--- config.mk ---
export PLATFORM = asap7
export DESIGN_NAME = prog_loader
export DESIGN_NICKNAME = d
export VERILOG_FILES = /design/src/rtl/prog_loader_pkg.sv /design/src/rtl/prog_loader_checksum.sv /design/src/rtl/prog_loader.sv
export SDC_FILE = /design/constraint.sdc
export NUM_CORES = 1
export LEC_CHECK = 0
export BUFFER_PORTS_ARGS = -buffer_cell BUFx3_ASAP7_75t_R
export CORE_UTILIZATION = 52
export CORNER = BC
export DETAILED_ROUTE_END_ITERATION = 7
export HOLD_SLACK_MARGIN = 12.0
export PLACE_DENSITY = 0.79
export SYNTH_ARGS = -nofsm -noshare
export SYNTH_HDL_FRONTEND = slang
export SYNTH_SLANG_ARGS = --single-unit
--- constraint.sdc ---
# times in ps, capacitances in fF
create_clock -name fastClk -period 300 [get_ports fastClk]
set_clock_uncertainty 20 [all_clocks]
set_input_delay 30 -clock fastClk [delete_from_list [all_inputs] [get_ports fastClk]]
set_output_delay 30 -clock fastClk [all_outputs]
set_load 0.5 [all_outputs]
--- src/rtl/prog_loader_pkg.sv ---
// prog_loader_pkg: shared state encodings and sizing constants for the program loader.
package prog_loader_pkg;
  localparam int PROG_DEPTH_DEF     = 16;
  localparam int RELEASE_CYCLES_DEF = 2;
  localparam int ADDR_W             = 4;
  localparam int DATA_W             = 8;
  localparam int CNT_W              = 5;
  typedef logic [2:0] state_t;
  localparam state_t S_HOLD    = 3'd0;
  localparam state_t S_LOAD    = 3'd1;
  localparam state_t S_VERIFY  = 3'd2;
  localparam state_t S_RELEASE = 3'd3;
  localparam state_t S_RUN     = 3'd4;
  localparam state_t S_ERROR   = 3'd5;
endpackage

--- src/rtl/prog_loader_checksum.sv ---
// loader_checksum: modulo-256 byte accumulator with synchronous clear and enable.
module loader_checksum
  import prog_loader_pkg::*;
(
  input  logic              fastClk,
  input  logic              rst,
  input  logic              clr,
  input  logic              en,
  input  logic [DATA_W-1:0] din,
  output logic [DATA_W-1:0] sum
);
  logic [DATA_W-1:0] sum_q;
  always_ff @(posedge fastClk or negedge rst) begin
    if (!rst) sum_q <= '0;
    else if (clr) sum_q <= '0;
    else if (en) sum_q <= sum_q + din;
  end
  assign sum = sum_q;
endmodule

--- src/rtl/prog_loader.sv ---
// prog_loader: loads a checksummed program into RAM, verifies it by read-back,
// then releases the CPU from reset.
module prog_loader
  import prog_loader_pkg::*;
#(
  parameter int PROG_DEPTH     = PROG_DEPTH_DEF,
  parameter int RELEASE_CYCLES = RELEASE_CYCLES_DEF
) (
  input  logic              fastClk,
  input  logic              rst,
  input  logic              load_start,
  input  logic              run_start,
  input  logic              abort,
  input  logic              byte_valid,
  input  logic [DATA_W-1:0] byte_data,
  output logic              byte_ready,
  input  logic [DATA_W-1:0] ram_rdata,
  output logic              prog_mode,
  output logic [ADDR_W-1:0] prog_addr,
  output logic [DATA_W-1:0] prog_data,
  output logic              prog_we,
  output logic              cpu_rst_n,
  output logic              busy,
  output logic              done,
  output logic              error
);
  state_t            state_q, state_d;
  logic [CNT_W-1:0]  cnt_q, cnt_d;
  logic              dp_q, dp_d;
  logic [DATA_W-1:0] lsum, rsum;
  logic              accept, wr, last, vdone, rel_done, enter_load, sum_clr, rsum_en;
  assign accept     = state_q == S_LOAD && byte_valid;
  assign wr         = accept && cnt_q < CNT_W'(PROG_DEPTH);
  assign last       = accept && cnt_q == CNT_W'(PROG_DEPTH);
  assign vdone      = state_q == S_VERIFY && cnt_q == CNT_W'(PROG_DEPTH + 1);
  assign rel_done   = state_q == S_RELEASE && cnt_q == CNT_W'(RELEASE_CYCLES - 1);
  assign enter_load = state_d == S_LOAD && state_q != S_LOAD;
  // Any entry into HOLD comes from an abort, which discards both sums.
  assign sum_clr    = enter_load || (state_d == S_HOLD && state_q != S_HOLD);
  // Read data lags the address by one cycle, so sum on counts 1..PROG_DEPTH.
  assign rsum_en    = state_q == S_VERIFY && cnt_q != '0 && cnt_q <= CNT_W'(PROG_DEPTH);
  always_comb begin
    state_d = state_q;
    case (state_q)
      S_HOLD:    state_d = load_start ? S_LOAD : run_start ? S_RELEASE : S_HOLD;
      S_LOAD:    state_d = abort ? S_HOLD : last ? (byte_data == lsum ? S_VERIFY : S_ERROR) : S_LOAD;
      S_VERIFY:  state_d = abort ? S_HOLD : vdone ? (rsum == lsum ? S_RELEASE : S_ERROR) : S_VERIFY;
      S_RELEASE: state_d = rel_done ? S_RUN : S_RELEASE;
      S_RUN:     state_d = load_start ? S_LOAD : S_RUN;
      S_ERROR:   state_d = load_start ? S_LOAD : S_ERROR;
      default:   state_d = S_HOLD;
    endcase
    cnt_d = state_d != state_q ? '0 :
            (state_q == S_VERIFY || state_q == S_RELEASE || wr) ? cnt_q + 1'b1 : cnt_q;
    dp_d  = enter_load ? 1'b0 : (state_q == S_VERIFY && state_d == S_RELEASE) ? 1'b1 : dp_q;
  end
  always_ff @(posedge fastClk or negedge rst) begin
    if (!rst) begin
      state_q <= S_HOLD;
      cnt_q   <= '0;
      dp_q    <= 1'b0;
    end else begin
      state_q <= state_d;
      cnt_q   <= cnt_d;
      dp_q    <= dp_d;
    end
  end
  loader_checksum u_load_sum (
    .fastClk(fastClk), .rst(rst), .clr(sum_clr), .en(wr), .din(byte_data), .sum(lsum)
  );
  loader_checksum u_read_sum (
    .fastClk(fastClk), .rst(rst), .clr(sum_clr), .en(rsum_en), .din(ram_rdata), .sum(rsum)
  );
  assign byte_ready = state_q == S_LOAD;
  assign prog_we    = wr;
  assign prog_data  = wr ? byte_data : '0;
  assign prog_addr  = (wr || (state_q == S_VERIFY && cnt_q < CNT_W'(PROG_DEPTH))) ? cnt_q[ADDR_W-1:0] : '0;
  assign prog_mode  = !(state_q == S_RELEASE || state_q == S_RUN);
  assign cpu_rst_n  = state_q == S_RUN;
  assign busy       = state_q == S_LOAD || state_q == S_VERIFY;
  assign done       = state_q == S_RUN && dp_q;
  assign error      = state_q == S_ERROR;
endmodule

==> flow_metrics.tcl, run 1 <==
set metrics [dict create \
    grt_max_degree 26 \
    ant_nets 0 \
    fp.dieW_um 9.69 \
    core_um2 57.6 \
    post-route-period-util_pct 104 \
    place_ws_ps -11.2 \
    clkLatencyLatePin_ps 38 \
    fin_ws_ps -13.2 \
    p_per_area_mw_per_mm2 19100 \
    cts.path.max_buffers 2 \
    hold_viol_final 0 \
    synth.distinct_cells 34 \
    critPathMaxFanout 2 \
    start_util_pct 53.4 \
    gr-total-overflow 0 \
    max_freq_ghz 3.19 \
    hold_class "in -> reg" \
    final_util_pct 69.1 \
    cts.htree.levels 1 \
    cts-root-buf "BUFx2" \
    dpl.hpwl_um 465 \
    status "finished, violations left" \
    synthToLayoutAreaGrowth_pct 29.3 \
    synth-async-reset-ratio_pct 100 \
    fillers 316 \
    detail_route.wirelength_um 591 \
    avgRoutedWirePerCell_um 1.52 \
    crit_arrival_ps 322 \
    cts.sinks 25 \
    ys_seq_area_share_pct 30.8 \
    holdWs_ps 13.3 \
    synth-main-ff-cell "DFFASRHQNx1" \
    drc_errors 0 \
    cts_buffers 3 \
    period_minus_slack_ps 313 \
    num_rows 28 \
    gp_congestion 0.536 \
    slew_viol_final 0 \
    crit_type "reg -> reg" \
    port_buffers 40 \
    synth_cells 232 \
    post_layout_nonfiller_instances 388 \
    drive_gt1_share_pct 46.4 \
    setup_viol 1 \
    violations "setup timing" \
    vdd_ir_drop_max_mv 4.27 \
    viasPerCell 6.13 \
    worstMarginPinSlew_ps 85.1 \
    grt_pass1_wl_um 1010 \
    grt_usage_pct 7.95 \
    syn_area_um2 30.8 \
    leakage_nw 24.7 \
    end_kind "flop" \
    grt_pass1_vias 2339 \
    cts_tree "built" \
    ys_warn_count 1 \
    cp.required_ps 309 \
    path_clk_slew_ps 34 \
    placed_cells 364 \
    crit_path_start_kind "flop" \
    syn-mean-instance-area_um2 0.133 \
    grt_setup_unrepaired "yes" \
    first_iter_violations 40 \
    r2r_slack_ps -13 \
    die_y_um 9.69 \
    ioPinCount 41 \
    via_count 2379 \
    antennaDiodeCount 0 \
    ys_ff_latch 25 \
    dieArea_um2 93.9 \
    dr.pass1.iters 2 \
    layout.nets 365 \
    relSlewSlack_pct 73.4 \
    drv_cap 0 \
]
-- metrics by stage --
stage	setup TNS (ps)	instance area [um^2]	power, mW
4_1_cts	-14.1	39.6	0.757
2_1_floorplan	-21.3	31.8	0.595
5_1_grt	-33.4	39.8	0.788
3_5_place_dp	-11.2	38.0	0.694
3_3_place_gp	-8.34	38.0	0.688
6_report	-13.2	39.8	0.760
-- flip-flops by register name (all words and copies together) (netlist names) --
name            flops
cnt_q               5
u_load_sum.sum      8
dp_q                1
state_q             3
u_read_sum.sum      8
-- metal layers --
layer  global-route usage [%]  up-vias  wire length [um]  part of all wire (%)
M5                       1.93        0                15                   2.5
M1                          -      919                 -                     -
M3                       17.5      149               312                    53
M2                       17.0     1291               206                    35
M6                          0        0                 0                     0
M7                          0        -                 0                     0
M4                       1.86       20                56                   9.5
-- cells by family (layout without fill, tap and decap cells) --
family	after synthesis	in the layout	share of synthesized area, %
AND/OR/NAND/NOR	89	89	26.7
adder cells (fa/ha/maj)	14	14	8.34
flip-flops	25	25	30.8
other	1	25	0.142
XOR/XNOR	25	25	13.1
buffers and inverters	44	120	8.10
AO/OA/AOI/OAI	34	34	12.8
-- cell usage after synthesis, types with 6 or more instances --
master        n  area [um^2]
FAx1         10         2.04
AO21x1        6        0.525
DFFASRHQNx1  25         9.48
AND3x1       15         1.31
OR3x1         8        0.700
NOR2x1       11        0.962
NAND2x1      16         1.40
XOR2x2       17         2.73
OAI21x1       7        0.816
INVx1        32         1.40
AND4x1        8        0.816
XNOR2x2       7         1.12
OA211x2      11         1.28
BUFx2         6        0.437
AND2x2       17         1.49
-- worst max-delay path: stages (launching register included) --
cell and delay, ps:
DFFASRHQNx1 47, INVx1 8, NAND2x1 12, FAx1 18
FAx1 20, INVx1 12, FAx1 17, INVx1 12
FAx1 24, MAJx2 23, MAJx2 18, XNOR2x2 25
AND2x4 13, XNOR2x2 20, AND2x2 14
-- where the power goes --
group	internal (mW)	switching, mW
combinational	0.292	0.249
sequential	0.131	0.0300
clock	0.0162	0.0416
-- area by class of cell --
cell class | count | area, um^2 | share of cell area [%]
Clock buffer | 3 | 0.219 | 0.550
Clock inverter | 1 | 0.0875 | 0.220
Inverter | 32 | 1.40 | 3.52
Multi-Input combinational cell | 162 | 18.8 | 47.3
Sequential cell | 25 | 9.48 | 23.8
Tap cell | 56 | 1.63 | 4.11
Tie cell | 25 | 1.09 | 2.75
Timing Repair Buffer | 84 | 7.06 | 17.7
-- timing repair --
| item | CTS | global route |
|---|---|---|
| hold buffers | 19 | 1 |
| hold endpoints to repair | 39 | 2 |
| setup endpoints to repair | 1 | 3 |
| setup buffers | 0 | 1 |
| gates resized for setup | 0 | 1 |
| pin swaps | 0 | 11 |
-- final timing paths --
kind | cells after the start | endpoint | from
worst min-delay path | 5 | u_read_sum.sum[7]$_DFFE_PN0P_ | ram_rdata[7]
max in group asynchronous | 5 | dp_q$_DFFE_PN0P_ | rst
min in group asynchronous | 5 | u_load_sum.sum[0]$_DFFE_PN0P_ | rst
worst max-delay path | 14 | u_load_sum.sum[7]$_DFFE_PN0P_ | u_load_sum.sum[0]$_DFFE_PN0P_
worst max register to register | 14 | u_load_sum.sum[7]$_DFFE_PN0P_ | u_load_sum.sum[0]$_DFFE_PN0P_
worst min register to register | 1 | dp_q$_DFFE_PN0P_ | dp_q$_DFFE_PN0P_
-- layout by cell type, fill, tap and decap left out --
cell type,n
BUFx3,64
INVx1,32
DFFASRHQNx1,25
TIEHIx1,25
BUFx2,23
XOR2x2,17
AND2x2,16
NAND2x1,16
AND3x1,15
NOR2x1,11
OA211x2,11
FAx1,10
AND4x1,8
OR3x1,8
XNOR2x2,7
OAI21x1,7
AO21x1,6
OR2x2,4
MAJx2,4
OA21x2,3
OR4x1,2
OR5x1,2
AOI21x1,2
NAND3x1,2
AND5x1,2
OR3x2,2
XOR2x1,1
AO221x1,1
AO31x2,1
AO32x1,1
AO22x1,1
AND2x4,1
AOI22x1,1
INVx4,1
No activity file was read; power rests on OpenSTA's default activity.
==> run 2, diff against run 1 <==
--- a/config.mk
+++ b/config.mk
@@ -6,11 +6,14 @@
 export NUM_CORES = 1
 export LEC_CHECK = 0
 export BUFFER_PORTS_ARGS = -buffer_cell BUFx3_ASAP7_75t_R
-export CORE_UTILIZATION = 52
+export CELL_PAD_IN_SITES_DETAIL_PLACEMENT = 1
+export CELL_PAD_IN_SITES_GLOBAL_PLACEMENT = 1
+export CORE_MARGIN = 1
+export CORE_UTILIZATION = 41
 export CORNER = BC
 export DETAILED_ROUTE_END_ITERATION = 7
 export HOLD_SLACK_MARGIN = 12.0
-export PLACE_DENSITY = 0.79
+export PLACE_DENSITY_LB_ADDON = 0.1
 export SYNTH_ARGS = -nofsm -noshare
 export SYNTH_HDL_FRONTEND = slang
 export SYNTH_SLANG_ARGS = --single-unit
==> flow_metrics.tcl, run 2 (synthesis results as in run 1) <==
set metrics [dict create \
    status "finished, violations left" \
    violations "setup timing" \
    place_ws_ps -11.4 \
    pwr-share-clk_pct 7.7 \
    post-route-period-util_pct 105 \
    setup_viol 1 \
    port_buffers 40 \
    vdd_ir_drop_max_mv 3.99 \
    cts_tree "built" \
    worstMarginPinSlew_ps 87.6 \
    rr_worst_depth 14 \
    viasPerCell 5.91 \
    gr-total-overflow 0 \
    crit_type "reg -> reg" \
    antennaDiodeCount 0 \
    dr.pass1.iters 3 \
    comb_power_share_pct 71.5 \
    critPathMaxFanout 2 \
    cts.htree.levels 1 \
    start_util_pct 42.8 \
    avgRoutedWirePerCell_um 1.67 \
    crit_buf_inv 3 \
    dieArea_um2 114 \
    detail_route.wirelength_um 661 \
    drc_errors 0 \
    layout.nets 367 \
    fin_ws_ps -13.5 \
    cts.sinks 25 \
    switchingPower_mw 0.328 \
    dpl.hpwl_um 508 \
    num_rows 31 \
    crit_path_start_kind "flop" \
    slew_viol_final 0 \
    post_layout_nonfiller_instances 396 \
    grt_usage_pct 7.40 \
    fillers 560 \
    max_freq_ghz 3.19 \
    synthToLayoutAreaGrowth_pct 30.5 \
    grt_pass1_vias 2378 \
    slowest_delay_ps 48 \
    gp_congestion 0.533 \
    grt_max_degree 26 \
    reg2reg_from "u_load_sum.sum[0]$_DFFE_PN0P_" \
    grt_setup_unrepaired "yes" \
    via_count 2342 \
    critPathLaunch "u_load_sum.sum[0]$_DFFE_PN0P_" \
    fp.dieW_um 10.7 \
    grt_pass1_wl_um 1090 \
    intPower_mw 0.452 \
    placed_cells 368 \
    drv_cap 0 \
    cts-root-buf "BUFx2" \
    cts.path.max_buffers 2 \
    crit_family "adder cells" \
    relSlewSlack_pct 72.6 \
    path_clk_slew_ps 38 \
    holdWs_ps 11.8 \
    final_common_cell "BUFx3" \
    cp.depth 14 \
    end_kind "flop" \
    period_minus_slack_ps 314 \
    crit_arrival_ps 322 \
    crit_path_top_delay_cell "DFFASRHQNx1" \
    core_um2 71.9 \
    p_per_area_mw_per_mm2 19400 \
    cts_buffers 3 \
    path_common_cell "FAx1" \
    ioPinCount 41 \
    p_sw_share_pct 42.1 \
    final_cell_mix "BUFx3, INVx1, DFFASRHQNx1, TIEHIx1, BUFx2" \
    clkLatencyLatePin_ps 40 \
    drive_gt1_share_pct 47.0 \
    first_iter_violations 64 \
    worstReg2RegEnd "u_load_sum.sum[7]$_DFFE_PN0P_" \
    ant_nets 0 \
    leakage_nw 24.8 \
    hold_class "in -> reg" \
    hold_viol_final 0 \
    seq_power_share_pct 20.8 \
    crit_chain "INVx1 -> NAND2x1 -> FAx1 -> FAx1 -> INVx1 -> FAx1 -> INVx1 -> FAx1 -> MAJx2 -> MAJx2 -> XNOR2x2 -> AND2x2 -> XNOR2x2 -> AND2x2" \
    cp.required_ps 308 \
    r2r_slack_ps -14 \
    worstSetupEndpoint "u_load_sum.sum[7]$_DFFE_PN0P_" \
    die_y_um 10.7 \
]
run 2: layout make-up:
type / count / area [um^2] / share of cell area, %
multi-input combinational: 162 / 18.7 / 46.7
sequential: 25 / 9.48 / 23.6
timing repair buffer: 86 / 7.29 / 18.2
tap: 62 / 1.81 / 4.50
inverter: 32 / 1.41 / 3.52
tie: 25 / 1.09 / 2.72
clock buffer: 3 / 0.219 / 0.545
clock inverter: 1 / 0.0875 / 0.218
run 2: power by group through the flow:
| stage | registers, mW | logic (mW) | clock network (mW) |
|---|---|---|---|
| 2_1_floorplan | 0.170 | 0.424 | 0 |
| 3_3_place_gp | 0.165 | 0.517 | 0 |
| 3_5_place_dp | 0.165 | 0.521 | 0 |
| 4_1_cts | 0.162 | 0.529 | 0.0599 |
| 5_1_grt | 0.165 | 0.581 | 0.0635 |
| 6_report | 0.162 | 0.558 | 0.0603 |
run 2: timing repair:
| action | 4_1_cts | 5_1_grt |
|---|---|---|
| pin swaps | 0 | 8 |
| setup buffers | 0 | 4 |
| hold buffers | 19 | 1 |
| setup endpoints to repair | 1 | 11 |
| gates resized for setup | 0 | 1 |
| hold endpoints to repair | 38 | 1 |
run 2: worst min-delay path: stages:
cell     delay (ps)
BUFx2            11
BUFx3            11
INVx1             6
BUFx3            13
OAI21x1           6
AND3x1           11
run 2: worst min-delay path by stage:
stage | start | endpoint | slack, ps | cells after the start
2_1_floorplan | rst | cnt_q[0]$_DFFE_PN0P_ | -7 | 0
3_5_place_dp | rst | u_load_sum.sum[6]$_DFFE_PN0P_ | 16 | 1
4_1_cts | rst | u_load_sum.sum[6]$_DFFE_PN0P_ | 12 | 4
5_1_grt | byte_data[3] | u_load_sum.sum[3]$_DFFE_PN0P_ | 12 | 4
6_report | ram_rdata[0] | u_read_sum.sum[0]$_DFFE_PN0P_ | 12 | 6
3_3_place_gp | rst | u_load_sum.sum[6]$_DFFE_PN0P_ | 16 | 1
run 2: metal layers:
metal  up-vias  track usage [%]  wire length (um)
M7           -                0                 0
M6           0                0                 0
M5           0             1.69                17
M4          19             1.98                59
M3         114             16.1               335
M2        1284             16.0               249
M1         925                -                 -
run 2: per-stage QoR:
stage               instance area [um^2]  TNS (ps)  util [%]  total power [mW]
CTS                                 39.6     -14.5      55.2             0.752
floorplan                           31.8     -21.3         -             0.595
finish                              40.1     -13.5      55.9             0.780
detailed placement                  38.0     -11.4      52.8             0.686
global placement                    38.0     -8.31      52.8             0.682
global route                        40.1     -29.0      55.9             0.810
==> run 3, diff against run 2 <==
--- a/config.mk
+++ b/config.mk
@@ -5,15 +5,17 @@
 export SDC_FILE = /design/constraint.sdc
 export NUM_CORES = 1
 export LEC_CHECK = 0
-export BUFFER_PORTS_ARGS = -buffer_cell BUFx3_ASAP7_75t_R
+export BUFFER_PORTS_ARGS = -buffer_cell BUFx4_ASAP7_75t_R
 export CELL_PAD_IN_SITES_DETAIL_PLACEMENT = 1
 export CELL_PAD_IN_SITES_GLOBAL_PLACEMENT = 1
 export CORE_MARGIN = 1
-export CORE_UTILIZATION = 41
+export CORE_UTILIZATION = 50
 export CORNER = BC
 export DETAILED_ROUTE_END_ITERATION = 7
 export HOLD_SLACK_MARGIN = 12.0
 export PLACE_DENSITY_LB_ADDON = 0.1
 export SYNTH_ARGS = -nofsm -noshare
 export SYNTH_HDL_FRONTEND = slang
+export SYNTH_HIERARCHICAL = 1
+export SYNTH_MINIMUM_KEEP_SIZE = 0
 export SYNTH_SLANG_ARGS = --single-unit
==> constraint.sdc (replaced) <==
# times in ps, capacitances in fF
create_clock -name fastClk -period 400 [get_ports fastClk]
set_clock_uncertainty 20 [all_clocks]
set_input_delay 40 -clock fastClk [delete_from_list [all_inputs] [get_ports fastClk]]
set_output_delay 40 -clock fastClk [all_outputs]
set_load 0.5 [all_outputs]
==> flow_metrics.tcl, run 3 <==
set metrics [dict create \
    crit_type "reg -> out" \
    syn_area_um2 38.2 \
    ant_nets 0 \
    detail_route.wirelength_um 813 \
    grt_setup_unrepaired "no" \
    synthToLayoutAreaGrowth_pct 16.2 \
    drive_gt1_share_pct 43.5 \
    setup_viol 0 \
    synth-async-reset-ratio_pct 100 \
    grt_max_degree 26 \
    synth.distinct_cells 46 \
    avgRoutedWirePerCell_um 1.94 \
    layout.nets 379 \
    relSlewSlack_pct 72.6 \
    clkLatencyLatePin_ps 39 \
    num_rows 32 \
    comb_power_share_pct 70.6 \
    syn-mean-instance-area_um2 0.129 \
    synth.most_common_cell "INVx1" \
    final_common_cell "BUFx4" \
    leakage_nw 26.7 \
    status "completed" \
    drc_errors 0 \
    drv_cap 0 \
    cts_tree "built" \
    viasPerCell 6.95 \
    port_buffers 40 \
    grt_usage_pct 8.85 \
    grt_pass1_wl_um 1320 \
    vdd_ir_drop_max_mv 3.31 \
    cp.required_ps 340 \
    max_freq_ghz 3.02 \
    p_sw_share_pct 45.1 \
    wl_m2_um 315 \
    switchingPower_mw 0.302 \
    grt_pass1_vias 2837 \
    setup_tns_ps 0 \
    ys_seq_area_share_pct 24.8 \
    period_minus_slack_ps 331 \
    cts_buffers 3 \
    power_mw 0.669 \
    end_kind "output port" \
    slew_viol_final 0 \
    wl_m3_um 421 \
    crit_arrival_ps 271 \
    ys_warn_count 34 \
    hold_class "in -> reg" \
    gp_congestion 0.555 \
    crit_path_start_kind "flop" \
    seq_power_share_pct 22.7 \
    antennaDiodeCount 0 \
    critPathMaxFanout 14 \
    first_iter_violations 40 \
    placed_cells 410 \
    yosysTopAreaCell "DFFASRHQNx1" \
    dpl.hpwl_um 655 \
    dieArea_um2 115 \
    cts.sinks 25 \
    final_cell_mix "BUFx4, INVx1, AND3x1" \
    path_clk_slew_ps 36 \
    yosysTopAreaCellShare_pct 24.8 \
    cts.path.max_buffers 2 \
    post_layout_nonfiller_instances 418 \
    crit_path_top_delay_cell "DFFASRHQNx1" \
    gr-total-overflow 0 \
    synth-main-ff-cell "DFFASRHQNx1" \
    crit_family "simple AND/OR/NAND/NOR gates" \
    pwr-share-clk_pct 6.7 \
    synth_cells 296 \
    synthTopCellsByArea "DFFASRHQNx1, XNOR2x2, AND3x1, NAND2x1, XOR2x2" \
    core_um2 75.1 \
    routed-wl-m4_um 57 \
    ys_ff_latch 25 \
    cts-root-buf "BUFx2" \
    cts.htree.levels 1 \
    final_util_pct 59.0 \
    ys_top_cells_by_count "INVx1, AND3x1, DFFASRHQNx1, NAND2x1, XNOR2x2" \
    crit_buf_inv 2 \
    post-route-period-util_pct 82.7 \
    fp.dieW_um 10.7 \
    dr.pass1.iters 4 \
    crit_chain "INVx1 -> AND3x1 -> AND2x2 -> BUFx4" \
    slowest_delay_ps 72 \
    start_util_pct 50.8 \
    die_y_um 10.7 \
    worstMarginPinSlew_ps 87.5 \
    p_per_area_mw_per_mm2 15100 \
    holdWs_ps 15.9 \
    via_count 2907 \
    intPower_mw 0.367 \
    ioPinCount 41 \
    cts_resized 0 \
    hold_viol_final 0 \
]
run 3: final cells by class:
cell class              count  area [um^2]
repair buffers             44         4.37
well taps                  64         1.87
clock buffers               3        0.219
multi-input cells         214         25.2
inverters                  42         1.98
fillers                   585         30.8
clock inverters             1       0.0875
flip-flops and latches     25         9.48
tie cells                  25         1.09
run 3: path summary, 6_finish.rpt:
path                                                    start                       endpoint  slack [ps]  depth (start not counted)
worst max-delay path                     state_q[0]$_DFF_PN0_                        prog_we          69                          4
worst min-delay path                                run_start           state_q[1]$_DFF_PN0_          16                          3
worst max register to register           cnt_q[4]$_DFFE_PN0P_  u_load_sum/sum[7]$_DFFE_PN0P_          95                          8
worst min register to register  u_load_sum/sum[7]$_DFFE_PN0P_  u_load_sum/sum[7]$_DFFE_PN0P_          35                          2
max in group asynchronous                                 rst  u_load_sum/sum[1]$_DFFE_PN0P_         322                          3
min in group asynchronous                                 rst  u_read_sum/sum[5]$_DFFE_PN0P_          17                          3
run 3: power by group through the flow:
stage / sequential (mW) / combinational [mW] / clock [mW]
after global routing: 0.155 / 0.491 / 0.0467
after floorplan: 0.130 / 0.430 / 0
final: 0.152 / 0.473 / 0.0450
after global placement: 0.153 / 0.466 / 0
after detailed placement: 0.154 / 0.471 / 0
after CTS: 0.151 / 0.473 / 0.0449
run 3: worst register-to-register path: cells and delay by family (launching register included):
family,cells,stage delay [ps]
simple gates,4,100
flops,1,76
buf+inv,2,66
compound gates,2,33
run 3: metal layers:
layer  GRT usage [%]  vias to the layer above  share of wire [%]
M1                 -                     1106                  -
M2              19.6                     1641                 39
M3              19.7                      133                 52
M4              1.79                       27                7.0
M5              1.60                        0                2.1
M6                 0                        0                  0
M7                 0                        -                  0
run 3: per-stage QoR:
step | setup WS [ps] | area (um^2)
after detailed placement | 101 | 43.7
after global routing | 63.7 | 44.3
after global placement | 105 | 43.7
after CTS | 73.7 | 44.3
final | 69.1 | 44.3
after floorplan | 133 | 39.1
run 3: what timing repair did:
item	CTS	global route
hold buffers	4	0
setup buffers	0	0
hold endpoints to repair	27	0
run 3: cells by family (layout without fill, tap and decap cells):
logic type	after synthesis	in the layout	share of synthesized area, %
adders and majority gates	8	8	3.13
AOI/OAI and AO/OA	67	67	22.4
and+or+nand+nor	104	104	25.8
other	3	25	0.344
buffers and inverters	54	90	8.71
xor gates and xnor gates	35	35	14.8
DFF	25	25	24.8
